File: src/rtl/spi_pkg.sv
// Shared defaults and state encoding for the Arduino SPI slave front end.
package spi_pkg;

    localparam int DATA_W_DEF      = 8;
    localparam int SYNC_STAGES_DEF = 2;

    typedef enum logic {
        IDLE   = 1'b0,
        ACTIVE = 1'b1
    } spi_state_t;

endpackage

File: src/rtl/spi_sync_edge.sv
// Multi-flop synchronizer for one asynchronous pin, with single-cycle rise/fall strobes
// derived from the synced level against a one-cycle-delayed copy.
module spi_sync_edge #(
    parameter int   STAGES  = 2,
    parameter logic RST_VAL = 1'b0
) (
    input  logic FPGA_clk,
    input  logic FPGA_reset,
    input  logic async_in,
    output logic level,
    output logic rise,
    output logic fall
);

    logic [STAGES-1:0] sync_q;
    logic              prev_q;

    // Reset to the pin's idle level so no spurious edge appears after reset.
    always_ff @(posedge FPGA_clk or posedge FPGA_reset) begin
        if (FPGA_reset) begin
            sync_q <= {STAGES{RST_VAL}};
            prev_q <= RST_VAL;
        end else begin
            sync_q <= {sync_q[STAGES-2:0], async_in};
            prev_q <= sync_q[STAGES-1];
        end
    end

    assign level = sync_q[STAGES-1];
    assign rise  = level & ~prev_q;
    assign fall  = ~level & prev_q;

endmodule

File: src/rtl/spi_slave_byte_rx.sv
// SPI mode-0 slave: assembles MSB-first words from the Arduino master and shifts tx_data
// out on MISO, all in the FPGA_clk domain.
module spi_slave_byte_rx
    import spi_pkg::*;
#(
    parameter int DATA_W      = DATA_W_DEF,
    parameter int SYNC_STAGES = SYNC_STAGES_DEF
) (
    input  logic              FPGA_clk,
    input  logic              FPGA_reset,
    input  logic              arduino_sclk,
    input  logic              arduino_mosi,
    input  logic              arduino_ss_n,
    input  logic [DATA_W-1:0] tx_data,
    output logic              fpga_physical_miso,
    output logic [DATA_W-1:0] rx_data,
    output logic              rx_valid,
    output logic              frame_err,
    output logic              busy,
    output spi_state_t        state
);

    localparam int CNT_W = $clog2(DATA_W + 1);

    logic sclk_s, sclk_rise, sclk_fall;
    logic ss_n_s, ss_rise, ss_fall;
    logic mosi_s, mosi_unused_rise, mosi_unused_fall;

    logic [CNT_W-1:0]  bit_cnt;
    logic [DATA_W-1:0] rx_shift;
    logic [DATA_W-1:0] tx_shift;
    logic              miso_q;

    spi_sync_edge #(.STAGES(SYNC_STAGES), .RST_VAL(1'b0)) u_sclk_sync (
        .FPGA_clk   (FPGA_clk),
        .FPGA_reset (FPGA_reset),
        .async_in   (arduino_sclk),
        .level      (sclk_s),
        .rise       (sclk_rise),
        .fall       (sclk_fall)
    );

    spi_sync_edge #(.STAGES(SYNC_STAGES), .RST_VAL(1'b1)) u_ss_sync (
        .FPGA_clk   (FPGA_clk),
        .FPGA_reset (FPGA_reset),
        .async_in   (arduino_ss_n),
        .level      (ss_n_s),
        .rise       (ss_rise),
        .fall       (ss_fall)
    );

    spi_sync_edge #(.STAGES(SYNC_STAGES), .RST_VAL(1'b0)) u_mosi_sync (
        .FPGA_clk   (FPGA_clk),
        .FPGA_reset (FPGA_reset),
        .async_in   (arduino_mosi),
        .level      (mosi_s),
        .rise       (mosi_unused_rise),
        .fall       (mosi_unused_fall)
    );

    always_ff @(posedge FPGA_clk or posedge FPGA_reset) begin
        if (FPGA_reset) begin
            state     <= IDLE;
            bit_cnt   <= '0;
            rx_shift  <= '0;
            tx_shift  <= '0;
            rx_data   <= '0;
            rx_valid  <= 1'b0;
            frame_err <= 1'b0;
            miso_q    <= 1'b0;
        end else begin
            rx_valid  <= 1'b0;
            frame_err <= 1'b0;
            case (state)
                IDLE: begin
                    miso_q  <= 1'b0;
                    bit_cnt <= '0;
                    if (ss_fall) begin
                        tx_shift <= tx_data;
                        miso_q   <= tx_data[DATA_W-1];
                        state    <= ACTIVE;
                    end
                end
                ACTIVE: begin
                    // A completed word is delivered even if ss_n rises in the same cycle.
                    if (bit_cnt == CNT_W'(DATA_W)) begin
                        rx_data  <= rx_shift;
                        rx_valid <= 1'b1;
                        bit_cnt  <= '0;
                        tx_shift <= tx_data;
                        miso_q   <= tx_data[DATA_W-1];
                        if (ss_rise) begin
                            state  <= IDLE;
                            miso_q <= 1'b0;
                        end
                    end else if (ss_rise) begin
                        state   <= IDLE;
                        miso_q  <= 1'b0;
                        bit_cnt <= '0;
                        if (bit_cnt != '0) frame_err <= 1'b1;
                    end else if (sclk_rise) begin
                        rx_shift <= {rx_shift[DATA_W-2:0], mosi_s};
                        bit_cnt  <= bit_cnt + CNT_W'(1);
                    end else if (sclk_fall) begin
                        if (bit_cnt != '0) begin
                            tx_shift <= {tx_shift[DATA_W-2:0], 1'b0};
                            miso_q   <= tx_shift[DATA_W-2];
                        end else begin
                            // No shift on the fall after a word; refresh so a late tx_data write is still sent.
                            tx_shift <= tx_data;
                            miso_q   <= tx_data[DATA_W-1];
                        end
                    end
                end
                default: state <= IDLE;
            endcase
        end
    end

    assign fpga_physical_miso = miso_q;
    assign busy               = ~ss_n_s;

endmodule

File: config.mk
export PLATFORM = asap7
export DESIGN_NAME = spi_slave_byte_rx
export DESIGN_NICKNAME = d
export VERILOG_FILES = /design/src/rtl/spi_pkg.sv /design/src/rtl/spi_sync_edge.sv /design/src/rtl/spi_slave_byte_rx.sv
export SDC_FILE = /design/constraint.sdc
export NUM_CORES = 1
export LEC_CHECK = 0
export ABC_AREA = 1
export BUFFER_PORTS_ARGS = -buffer_cell BUFx4_ASAP7_75t_R
export CAP_MARGIN = 20
export CORE_ASPECT_RATIO = 0.5
export CORE_UTILIZATION = 53
export CORNER = BC
export DETAILED_ROUTE_END_ITERATION = 10
export GPL_ROUTABILITY_DRIVEN = 0
export PLACE_DENSITY = 0.76
export SETUP_SLACK_MARGIN = 10.0
export SKIP_LAST_GASP = 1
export SYNTH_ARGS = -nofsm -noshare
export SYNTH_HDL_FRONTEND = slang
export SYNTH_SLANG_ARGS = --single-unit
File: constraint.sdc
# times in ps, capacitances in fF
create_clock -name FPGA_clk -period 180 [get_ports FPGA_clk]
set_input_delay 45 -clock FPGA_clk [delete_from_list [all_inputs] [get_ports FPGA_clk]]
set_output_delay 45 -clock FPGA_clk [all_outputs]
set_load 2 [all_outputs]
# Word level (Yosys, flattened, before mapping)
# Cells that the tools add are included.
[word_totals]
input_bits = 13
output_inout_bits = 13
reg_bits = 39
[op_classes]
addsub = 1
mux = 28
bitwise = 11
n_eq_ne = 8
reduce_logical = 5
[ops]
columns = ["op", "n"]
rows = [
  ["7-bit 2-to-1 mux", 6],
  ["1-bit 2-to-1 mux", 15],
  ["7-bit case mux with 2 select lines", 1],
  ["4-bit 2-to-1 mux", 3],
  ["4-bit by 1-bit != test with 1-bit output (second input constant)", 2],
  ["4-bit case mux with 2 select lines", 1],
  ["4-bit AND reduction", 2],
  ["1-bit NOT", 7],
  ["3-bit by 2-bit != test with 1-bit output (second input constant)", 2],
  ["4-bit by 1-bit adder with 4-bit output (second input constant)", 1],
  ["1-bit bitwise AND", 4],
  ["4-bit == test (second input constant)", 1],
  ["4-bit by 2-bit != test with 1-bit output (second input constant)", 1],
  ["1-bit case mux with 2 select lines", 2],
  ["2-bit AND reduction", 2],
  ["4-bit nonzero test", 1],
  ["3-bit by 1-bit != test with 1-bit output (second input constant)", 1],
  ["2-bit != test (second input constant)", 1],
]

# Logic depth before layout (Yosys ltp)
# Gate-level depths: netlist (run 1).
[depth]
depth_word = 7
depth_mapped = 7
mapped_depth_nobuf = 6

# Cells and area by module
# A second synthesis (run 1) with hierarchy kept.
[unflattened]
cells_unflattened = 217
hier_area_um2 = 30.953
[modules_own_cells]
columns = ["mod", "area_per_inst_um2", "instances", "seq_area_each_um2", "cells_each"]
rows = [
  ["spi_slave_byte_rx", 26.011, 1, 11.751, 187],
  ["spi_sync_edge", 1.648, 3, 1.137, 10],
]

# Least setup slack after synthesis (run 1)
# No wires, ideal clock.
[synth_timing]
kind = "register -> register"
start = "reg state"
end = "reg bit_cnt[0]"
synth_period_minus_slack_ps = 188.8
setup_time_ps = 15.3
required_ps = 164.7
path_stages_with_launch = 8
t_arrival_ps = 173.5
path_slack_ps = -8.8
cell_sequence = "DFFASRHQNx1 -> INVx2 -> BUFx12f -> OAI21x1 -> AOI21x1 -> BUFx6f -> AOI21x1 -> AOI21x1"
[synth_via]
elab_chain_len = 2
elab_cells_between_ends = 3
cone_classes = "eq/ne: 1; mux: 1; bitwise: 1"
[synth_lines]
columns = ["element", "line_no", "text"]
rows = [
  ["from (decl)", "spi_slave_byte_rx.sv:20", "output spi_state_t state"],
  ["from (signal assigned)", "spi_slave_byte_rx.sv:63", "state <= IDLE;"],
  ["from (signal assigned)", "spi_slave_byte_rx.sv:81", "state <= ACTIVE;"],
  ["from (signal assigned)", "spi_slave_byte_rx.sv:93", "state <= IDLE;"],
  ["1-bit NOT", "n/a", ""],
  ["4-bit case mux with 2 select lines", "spi_slave_byte_rx.sv:74", "case (state)"],
  ["to (signal assigned)", "spi_slave_byte_rx.sv:103", "bit_cnt <= bit_cnt + CNT_W'(1);"],
  ["to (decl)", "spi_slave_byte_rx.sv:29", "logic [CNT_W-1:0] bit_cnt;"],
]
# Several ways; a longest one is shown, not always the timed one.
# A chain may end at the register's enable or synchronous reset.

# Worst setup path after layout (run 1)
[layout_timing]
start = "reg state"
end = "reg bit_cnt[1]"
# Same word-level chain as after synthesis.

==> results of run 1 <==
[worst max path at each step]
stage / slack [ps] / cells past startpoint / endpoint
floorplan: -8 / 7 / bit_cnt[0]
global placement: 15 / 5 / rx_shift[7]
detailed placement: 13 / 5 / rx_shift[3]
CTS: 6 / 7 / bit_cnt[1]
global route: 3 / 7 / rx_shift[6]
finish: 10 / 7 / bit_cnt[1]
[worst register-to-register path, stage by stage (launching register included)]
cell and delay, ps:
DFFASRHQNx1 48, INVx2 11, BUFx3 14, OAI21x1 11
AOI21x1 28, BUFx6f 24, NAND3x1 11, NAND2x1 11
[cell type report]
type                    count  area share
inverters                  41      0.0469
tie cells                  39      0.0436
multi-input cells         121       0.347
repair buffers             51       0.133
well taps                  38      0.0283
flip-flops and latches     39       0.378
clock buffers               8      0.0227
[cell usage after synthesis, types with 2 or more instances]
library cell | count | area [µm²]
INVx2 | 2 | 0.117
NAND3x1 | 18 | 2.89
AO21x1 | 2 | 0.175
BUFx3 | 3 | 0.262
NAND2x2 | 3 | 0.437
AND2x2 | 3 | 0.262
INVx1 | 39 | 1.71
OR4x1 | 2 | 0.204
NOR2x1 | 17 | 1.49
OAI21x1 | 16 | 1.87
XOR2x2 | 2 | 0.321
DFFASRHQNx1 | 39 | 14.8
NAND2x1 | 41 | 3.59
AOI21x1 | 12 | 1.40
[power by group through the flow]
stage                     sequential [µW]  clock, µW  combinational (µW)
after floorplan                       370          0                 332
after global placement                370          0                 390
after detailed placement              372          0                 395
after CTS                             365        223                 403
after global routing                  367        231                 450
final                                 364        219                 430
[layout by cell type (no fill, tap or decap), drive strengths merged]
cell       netlist  layout
BUF              6      59
NAND2           44      44
INV             41      41
DFFASRHQN       39      39
TIEHI            1      39
NAND3           19      19
NOR2            18      18
OAI21           16      16
AOI21           12      12
AND2             3       3
XOR2             2       2
OR4              2       2
AO21             2       2
OR2              1       1
AND3             1       1
AND4             1       1
[flip-flops by register name, indices dropped and copies added (netlist names), 2 cells and up]
register,cells
bit_cnt,4
rx_shift,8
tx_shift,7
u_sclk_sync.sync_q,2
rx_data,8
u_ss_sync.sync_q,2
u_mosi_sync.sync_q,2
[routing by layer]
layer | GRT usage | part of all wire
M4 | 0.0281 | 0.070
M7 | 0 | 0
M6 | 0 | 0
M2 | 0.142 | 0.40
M5 | 0.0129 | 0.013
M3 | 0.131 | 0.51
[cell families after synthesis]
kind of cell,Yosys count
AND/OR/NAND/NOR,89
buffers and inverters,47
flip-flops,39
AO/OA/AOI/OAI,30
XOR/XNOR,2
other,1
[through the flow]
step | hold WS (ps) | instances | setup TNS (ps) | power, µW | cell area [µm²]
after floorplan | 30.8 | 246 | -66.0 | 702 | 32.4
after global placement | 31.0 | 317 | 0 | 760 | 36.7
after detailed placement | 31.4 | 317 | 0 | 766 | 36.7
after CTS | 5.95 | 329 | 0 | 990 | 38.0
after global routing | 4.53 | 337 | 0 | 1050 | 39.1
final | 6.45 | 337 | 0 | 1010 | 39.1
[what timing repair did]
| action | CTS | global route |
|---|---|---|
| resized for setup | 1 | 9 |
| pin swaps | 0 | 10 |
| gates cloned | 0 | 1 |
| setup endpoints to repair | 1 | 20 |
| setup buffers | 4 | 8 |
| endpoints found under the hold margin | 0 | 0 |
==> impl_metrics.json, run 1 <==
{
  "outcome": "complete, no violations",
  "slowest_delay_ps": 48,
  "power.net_switching_uw": 398,
  "holdCritPathClass": "in -> reg",
  "power.leakage_uw": 0.0199,
  "wl_per_cell_um": 1.36,
  "hold_buffers": 0,
  "slowest_stage": "DFFASRHQNx1",
  "wirelength_um": 460,
  "hold_viol": 0,
  "critical_path_arrival_ps": 197,
  "cts_sinks": 39,
  "finalSetupViolCount": 0,
  "fin_util": 0.714,
  "ff_latch_area_um2": 14.8,
  "peakVddDrop_mv": 9.67,
  "start_util": 0.560,
  "seq_power_share": 0.360,
  "wl_m4_um": 32,
  "startpoint_type": "flop",
  "dr.pass1.iters": 3,
  "cts_tree": "built",
  "slew_headroom": 0.830,
  "worstReg2RegStart": "state",
  "grt_pass1_wl_um": 779,
  "cts.clk_slew.worst_paths_ps": 16,
  "nets": 311,
  "core-area_um2": 54.9,
  "hold_depth": 1,
  "reg2reg_setup_slack_ps": 10,
  "dr_wl_m3_um": 236,
  "min_period_ps": 170,
  "worst-setup-path-type": "reg -> reg",
  "synthDistinctLibCells": 23,
  "m2Wirelength_um": 183,
  "drc": 0,
  "syn_inst": 208,
  "drive_gt1_frac": 0.251,
  "setup_slack_ps": 9.98,
  "crit_buf_inv": 3,
  "crit_chain": "INVx2 > BUFx3 > OAI21x1 > AOI21x1 > BUFx6f > NAND3x1 > NAND2x1",
  "grt_start_max_net_pins": 24,
  "io_buffers": 25,
  "pwr_density_cell_nw_per_um2": 25900,
  "critPathMaxFanout": 6,
  "seq_area_frac_synth": 0.481,
  "rsz0062_at_grt": "true",
  "antenna_left": 0,
  "routed_via_density": 5.65,
  "area_growth_pct": 27.4,
  "ys_ff_latch": 39,
  "r2r_cells": 7,
  "critPathCaptureType": "flop",
  "die-area_um2": 94.3,
  "syn_area_um2": 30.7,
  "grt_usage": 0.0643,
  "yosys.area_share.simple": 0.312,
  "power_frac_comb": 0.424,
  "period_share": 0.945,
  "die_y_um": 7.39,
  "max_freq_ghz": 5.88,
  "crit_family": "flip-flops",
  "clk_latency_ps": 41,
  "grt_pass1_vias": 1796,
  "hold_start": "arduino_sclk",
  "die_x_um": 12.8,
  "synth-compound-area-share": 0.112,
  "synth-xor-area-share": 0.0104,
  "via_count": 1903,
  "cts_root_buffer": "BUFx4",
  "min_to": "u_sclk_sync.sync_q[0]",
  "cts_buffers": 5,
  "switching_share": 0.393,
  "crit_path_start": "state",
  "yosys_most_used_dff": "DFFASRHQNx1",
  "cp_data_required_time_ps": 207,
  "yosysWarnings": 1,
  "tightestPinTransition_ps": 54.6,
  "cap_viol_max_count": 0,
  "async_flop_share": 1.00,
  "io_pins": 26,
  "drtIter0Drc": 24,
  "clkPwrFrac": 0.216,
  "synth_fa_ha_area_frac": 0,
  "drv_slew": 0,
  "grt-ovfl-total": 0,
  "rows": 19,
  "synth_comb_area_leader": "simple AND/OR/NAND/NOR gates",
  "place_ws_ps": 13.1,
  "timing.rr.end": "bit_cnt[1]",
  "htreeDepth": 2,
  "fin_skew_ps": 2.24,
  "dp_hpwl_um": 341,
  "multi_input_area_um2": 13.6,
  "cts_buffer_depth": 2,
  "syn_avg_cell_area_um2": 0.148,
  "p_int_uw": 615,
  "fillCellCount": 276,
  "antenna_cells": 0
}
Power figures use the tool's default switching activity.
==> inputs of run 2 (changes only) <==
- REMOVE_ABC_BUFFERS: unset -> 1
==> run 2 against run 1 <==
Global-route usage grew 0.54 points. Final cell count down 1.8%. Count of clock-buffer cells in the layout is the same. Sequential power about the same. Clock power rose by 4%. Die area stayed put. Critical path type is now reg -> out. Critical endpoint is now state. Largest cell class unchanged.
==> impl_metrics.json, run 2 (synthesis gave the netlist of run 1 again) <==
{
  "outcome": "complete, no violations",
  "placed_cells": 317,
  "drive_gt1_frac": 0.235,
  "cap_viol_max_count": 0,
  "m2Wirelength_um": 183,
  "wl_m4_um": 38,
  "hold_buffers": 0,
  "reg.largest.list": "rx_data: 8 flops, rx_shift: 8 flops, tx_shift: 7 flops",
  "tightestPinTransition_ps": 60.1,
  "fin_skew_ps": 2.81,
  "power.leakage_uw": 0.0196,
  "slowest_delay_ps": 47,
  "io_buffers": 25,
  "startpoint_type": "flop",
  "crit_top_cell": "BUFx6f",
  "worst-setup-path-type": "reg -> out",
  "grt_pass1_vias": 1913,
  "via_count": 1882,
  "crit_chain": "INVx2 > BUFx6f > BUFx6f",
  "pwr_density_cell_nw_per_um2": 25800,
  "dp_hpwl_um": 355,
  "rsz0062_at_grt": "true",
  "cp_data_required_time_ps": 135,
  "finalSetupViolCount": 0,
  "fin_util": 0.704,
  "critical_path_arrival_ps": 125,
  "layout_commonest_cell": "NAND2x1",
  "mostFrequentLayoutCells": "NAND2x1, DFFASRHQNx1, TIEHIx1",
  "cts_root_buffer": "BUFx4",
  "period_share": 0.942,
  "core-area_um2": 54.9,
  "grt-ovfl-total": 0,
  "dr.max_layer_used": "M5",
  "routed_via_density": 5.69,
  "drc": 0,
  "timing.hold.ws_ps": 5.72,
  "holdCritPathClass": "in -> reg",
  "slowest_stage": "DFFASRHQNx1",
  "dr.pass1.iters": 3,
  "hold_viol": 0,
  "htreeDepth": 2,
  "cts_buffers": 5,
  "min_period_ps": 170,
  "cts_buffer_depth": 2,
  "grt_start_max_net_pins": 23,
  "slew_headroom": 0.812,
  "antenna_cells": 0,
  "nets": 305,
  "io_pins": 26,
  "placed_area_um2": 36.7,
  "stdcell_count": 331,
  "start_util": 0.560,
  "clk_latency_ps": 42,
  "max_freq_ghz": 5.90,
  "peakVddDrop_mv": 9.20,
  "cts_sinks": 39,
  "critPathCaptureType": "output port",
  "grt_usage": 0.0697,
  "cts_tree": "built",
  "die-area_um2": 94.3,
  "antenna_left": 0,
  "grt_pass1_wl_um": 837,
  "wirelength_um": 476,
  "critPathMaxFanout": 2,
  "drtIter0Drc": 44,
  "die_x_um": 12.8,
  "dr_wl_m3_um": 244,
  "final_area_um2": 38.6,
  "drv_slew": 0,
  "cts.clk_slew.worst_paths_ps": 17,
  "area_growth_pct": 25.7,
  "wl_per_cell_um": 1.44,
  "rows": 19,
  "die_y_um": 7.39
}
[run 2: cell types whose count changed in the layout (fill, tap and decap cells not counted), sizes merged]
cell and change:
BUF -6
[run 2: power by group]
part / leakage (µW) / internal (µW) / switching [µW] / total, µW
Clock: 0.000728 / 123 / 104 / 227
Sequential: 0.00425 / 328 / 36.1 / 364
Combinational: 0.0146 / 150 / 257 / 407
Total: 0.0196 / 600 / 398 / 998
[run 2: path summary, 6_finish.rpt]
| kind | from | end | slack, ps | cells after the start |
|---|---|---|---|---|
| worst max-delay path | state | state | 10 | 3 |
| worst min-delay path | arduino_ss_n | u_ss_sync.sync_q[0] | 6 | 1 |
| worst max register to register | state | bit_cnt[1] | 11 | 7 |
| worst min register to register | u_mosi_sync.sync_q[0] | u_mosi_sync.sync_q[1] | 30 | 1 |
| max in group asynchronous | FPGA_reset | tx_shift[2] | 107 | 3 |
| min in group asynchronous | FPGA_reset | rx_valid | 20 | 2 |
[run 2: timing repair]
item | in CTS | in global routing
gates resized for setup | 5 | 8
pin swaps | 0 | 3
endpoints found under the setup margin | 9 | 21
setup buffers | 2 | 4
[run 2: critical path: cells and delay by family, from the launching register on]
family,cells,cell delay (ps)
buf+inv,3,36
flops,1,47
[run 2: per-layer routing]
layer  GRT usage  vias to the layer above
M1             -                      758
M2         0.152                     1032
M3         0.145                       81
M4        0.0252                       11
M5        0.0177                        0
M6             0                        0
M7             0                        -
[run 2: area by class of cell]
type | instances | area [µm²]
multi-input cells | 121 | 13.5
inverters | 41 | 1.85
well taps | 38 | 1.11
flip-flops and latches | 39 | 14.8
repair buffers | 45 | 4.71
clock buffers | 8 | 0.933
tie cells | 39 | 1.71
fillers | 311 | 16.2
[run 2: stage by stage]
stage / TNS (ps) / total power [µW] / worst slack (ps)
detailed placement: 0 / 758 / 8.67
global placement: 0 / 752 / 14.1
CTS: 0 / 989 / 9.34
global route: 0 / 1030 / 6.13
floorplan: -707 / 687 / -52.0
finish: 0 / 998 / 10.5
==> inputs of run 3 (changes only) <==
--- a/constraint.sdc
+++ b/constraint.sdc
@@ -3,3 +3,3 @@
 set_input_delay 45 -clock FPGA_clk [delete_from_list [all_inputs] [get_ports FPGA_clk]]
 set_output_delay 45 -clock FPGA_clk [all_outputs]
-set_load 2 [all_outputs]
+set_load 0.5 [all_outputs]
==> run 3 against run 2 <==
Power is 0.91% higher. Register-to-register slack barely moved. Clock skew fell by 0.71 ps. Fmax grew 0.70%. Clock power is 3% higher. Final cell count is 0.30% lower. Combinational power about the same. Setup slack gained 1.2 ps. Via count grew 2.0%. Critical path type is now reg -> reg. Largest cell class unchanged. Largest power group unchanged.
==> impl_metrics.json, run 3 (synthesis gave the netlist of run 1 again) <==
{
  "hold_depth": 1,
  "critPathMaxFanout": 5,
  "p_int_uw": 612,
  "cts_sinks": 39,
  "ff_latch_area_um2": 14.8,
  "finalSetupViolCount": 0,
  "worstReg2RegStart": "bit_cnt[1]",
  "critical_path_arrival_ps": 197,
  "io_pins": 26,
  "max_freq_ghz": 5.94,
  "holdCritPathClass": "in -> reg",
  "htreeDepth": 2,
  "rsz0062_at_grt": "true",
  "slowest_stage": "DFFASRHQNx1",
  "cp.depth": 6,
  "rows": 19,
  "wirelength_um": 475,
  "startpoint_type": "flop",
  "critPathCaptureType": "flop",
  "slowest_delay_ps": 50,
  "crit_chain": "NAND2x2 > NOR2x2 > AOI21x1 > BUFx3 > AOI21x1 > AOI21x1",
  "grt-ovfl-total": 0,
  "cts_buffer_depth": 2,
  "io_buffers": 25,
  "period_share": 0.935,
  "wl_per_cell_um": 1.44,
  "power_frac_comb": 0.407,
  "grt_start_max_net_pins": 25,
  "timing.rr.end": "bit_cnt[0]",
  "drive_gt1_frac": 0.233,
  "dp_hpwl_um": 353,
  "reg.largest.list": "rx_data: 8 flops, rx_shift: 8 flops, tx_shift: 7 flops",
  "cts.clk_slew.worst_paths_ps": 17,
  "setup_slack_ps": 11.6,
  "clk_latency_ps": 41,
  "layout_commonest_cell": "NAND2x1",
  "finalPower_uw": 1010,
  "crit_top_cell": "AOI21x1",
  "die-area_um2": 94.3,
  "die_y_um": 7.39,
  "core-area_um2": 54.9,
  "power.net_switching_uw": 395,
  "seq_power_share": 0.362,
  "tightestPinTransition_ps": 55.7,
  "nets": 305,
  "antenna_cells": 0,
  "cts_root_buffer": "BUFx4",
  "switching_share": 0.393,
  "grt_pass1_vias": 1869,
  "drv_slew": 0,
  "die_x_um": 12.8,
  "mostFrequentLayoutCells": "NAND2x1, DFFASRHQNx1, TIEHIx1",
  "drc": 0,
  "drtIter0Drc": 31,
  "hold_start": "arduino_sclk",
  "clkPwrFrac": 0.231,
  "dr.pass1.iters": 2,
  "place_ws_ps": 8.25,
  "reg2reg_setup_slack_ps": 12,
  "cts_tree": "built",
  "cts_buffers": 5,
  "grt_pass1_wl_um": 837,
  "multi_input_area_um2": 13.5,
  "pwr_density_cell_nw_per_um2": 26200,
  "grt_usage": 0.0703,
  "antenna_left": 0,
  "r2r_cells": 6,
  "min_period_ps": 168,
  "tns_ps": 0,
  "crit_buf_inv": 1,
  "cap_viol_max_count": 0,
  "peakVddDrop_mv": 8.75,
  "worst-setup-path-type": "reg -> reg",
  "start_util": 0.560,
  "routed_via_density": 5.82,
  "power.leakage_uw": 0.0193,
  "area_growth_pct": 25.2,
  "outcome": "complete, no violations",
  "timing.hold.ws_ps": 5.90,
  "cp_data_required_time_ps": 208,
  "min_to": "u_sclk_sync.sync_q[0]",
  "crit_family": "flip-flops",
  "via_count": 1919,
  "fin_skew_ps": 2.10,
  "fillCellCount": 305,
  "hold_viol": 0,
  "slew_headroom": 0.826
}
==> run 3: cell types whose count changed in the layout (fill, tap and decap cells not counted) <==
cell | before | now
AND2x2 | 2 | 3
AND2x4 | 1 | 0
BUFx12 | 0 | 1
BUFx2 | 1 | 0
BUFx3 | 14 | 15
BUFx4 | 28 | 29
BUFx4f | 1 | 0
BUFx6f | 7 | 6
BUFx8 | 2 | 1
==> run 3: how the worst max path moves through the flow <==
| stage | to | slack [ps] | from |
|---|---|---|---|
| after CTS | fpga_physical_miso | 10 | bit_cnt[0] |
| after floorplan | bit_cnt[3] | -49 | state |
| after detailed placement | rx_shift[5] | 8 | bit_cnt[2] |
| after global placement | rx_shift[4] | 14 | bit_cnt[2] |
| final | bit_cnt[0] | 12 | bit_cnt[1] |
| after global routing | bit_cnt[0] | 7 | bit_cnt[1] |
==> run 3: worst register-to-register path, stage by stage (launching register included) <==
cell and delay [ps]:
DFFASRHQNx1 50, NAND2x2 21, NOR2x2 18, AOI21x1 22
BUFx3 24, AOI21x1 11, AOI21x1 11
==> run 3: timing repair <==
item / 4_1_cts / 5_1_grt
gates resized for setup: 3 / 6
hold buffers: 0 / 0
setup buffers: 3 / 3
cloned: 0 / 0
pin swaps: 0 / 11
endpoints found under the setup margin: 9 / 21
==> run 3: power groups by stage <==
stage / clock network, µW / logic [µW] / registers, µW
detailed placement: 0 / 386 / 371
finish: 233 / 410 / 364
CTS: 235 / 392 / 365
global route: 243 / 429 / 367
global placement: 0 / 379 / 370
floorplan: 0 / 305 / 378
==> run 3: metal layers <==
layer / vias up / GRT usage / part of all wire / wire length [µm]
M1: 757 / - / - / -
M2: 1071 / 0.156 / 0.39 / 186
M3: 75 / 0.145 / 0.51 / 243
M4: 16 / 0.0260 / 0.076 / 36
M5: 0 / 0.0172 / 0.019 / 9
M6: 0 / 0 / 0 / 0
M7: - / 0 / 0 / 0
==> run 3: cell type report <==
type                    count  area share
inverters                  41      0.0481
clock buffers               7      0.0239
multi-input cells         121       0.350
well taps                  38      0.0288
repair buffers             45       0.121
flip-flops and latches     39       0.384
tie cells                  39      0.0443
==> run 3: through the flow <==
step | util | area (µm²) | instances
finish | 0.701 | 38.5 | 330
global route | 0.701 | 38.5 | 330
CTS | 0.692 | 38.0 | 327
detailed placement | 0.669 | 36.7 | 317
global placement | 0.669 | 36.7 | 317
floorplan | - | 31.7 | 240
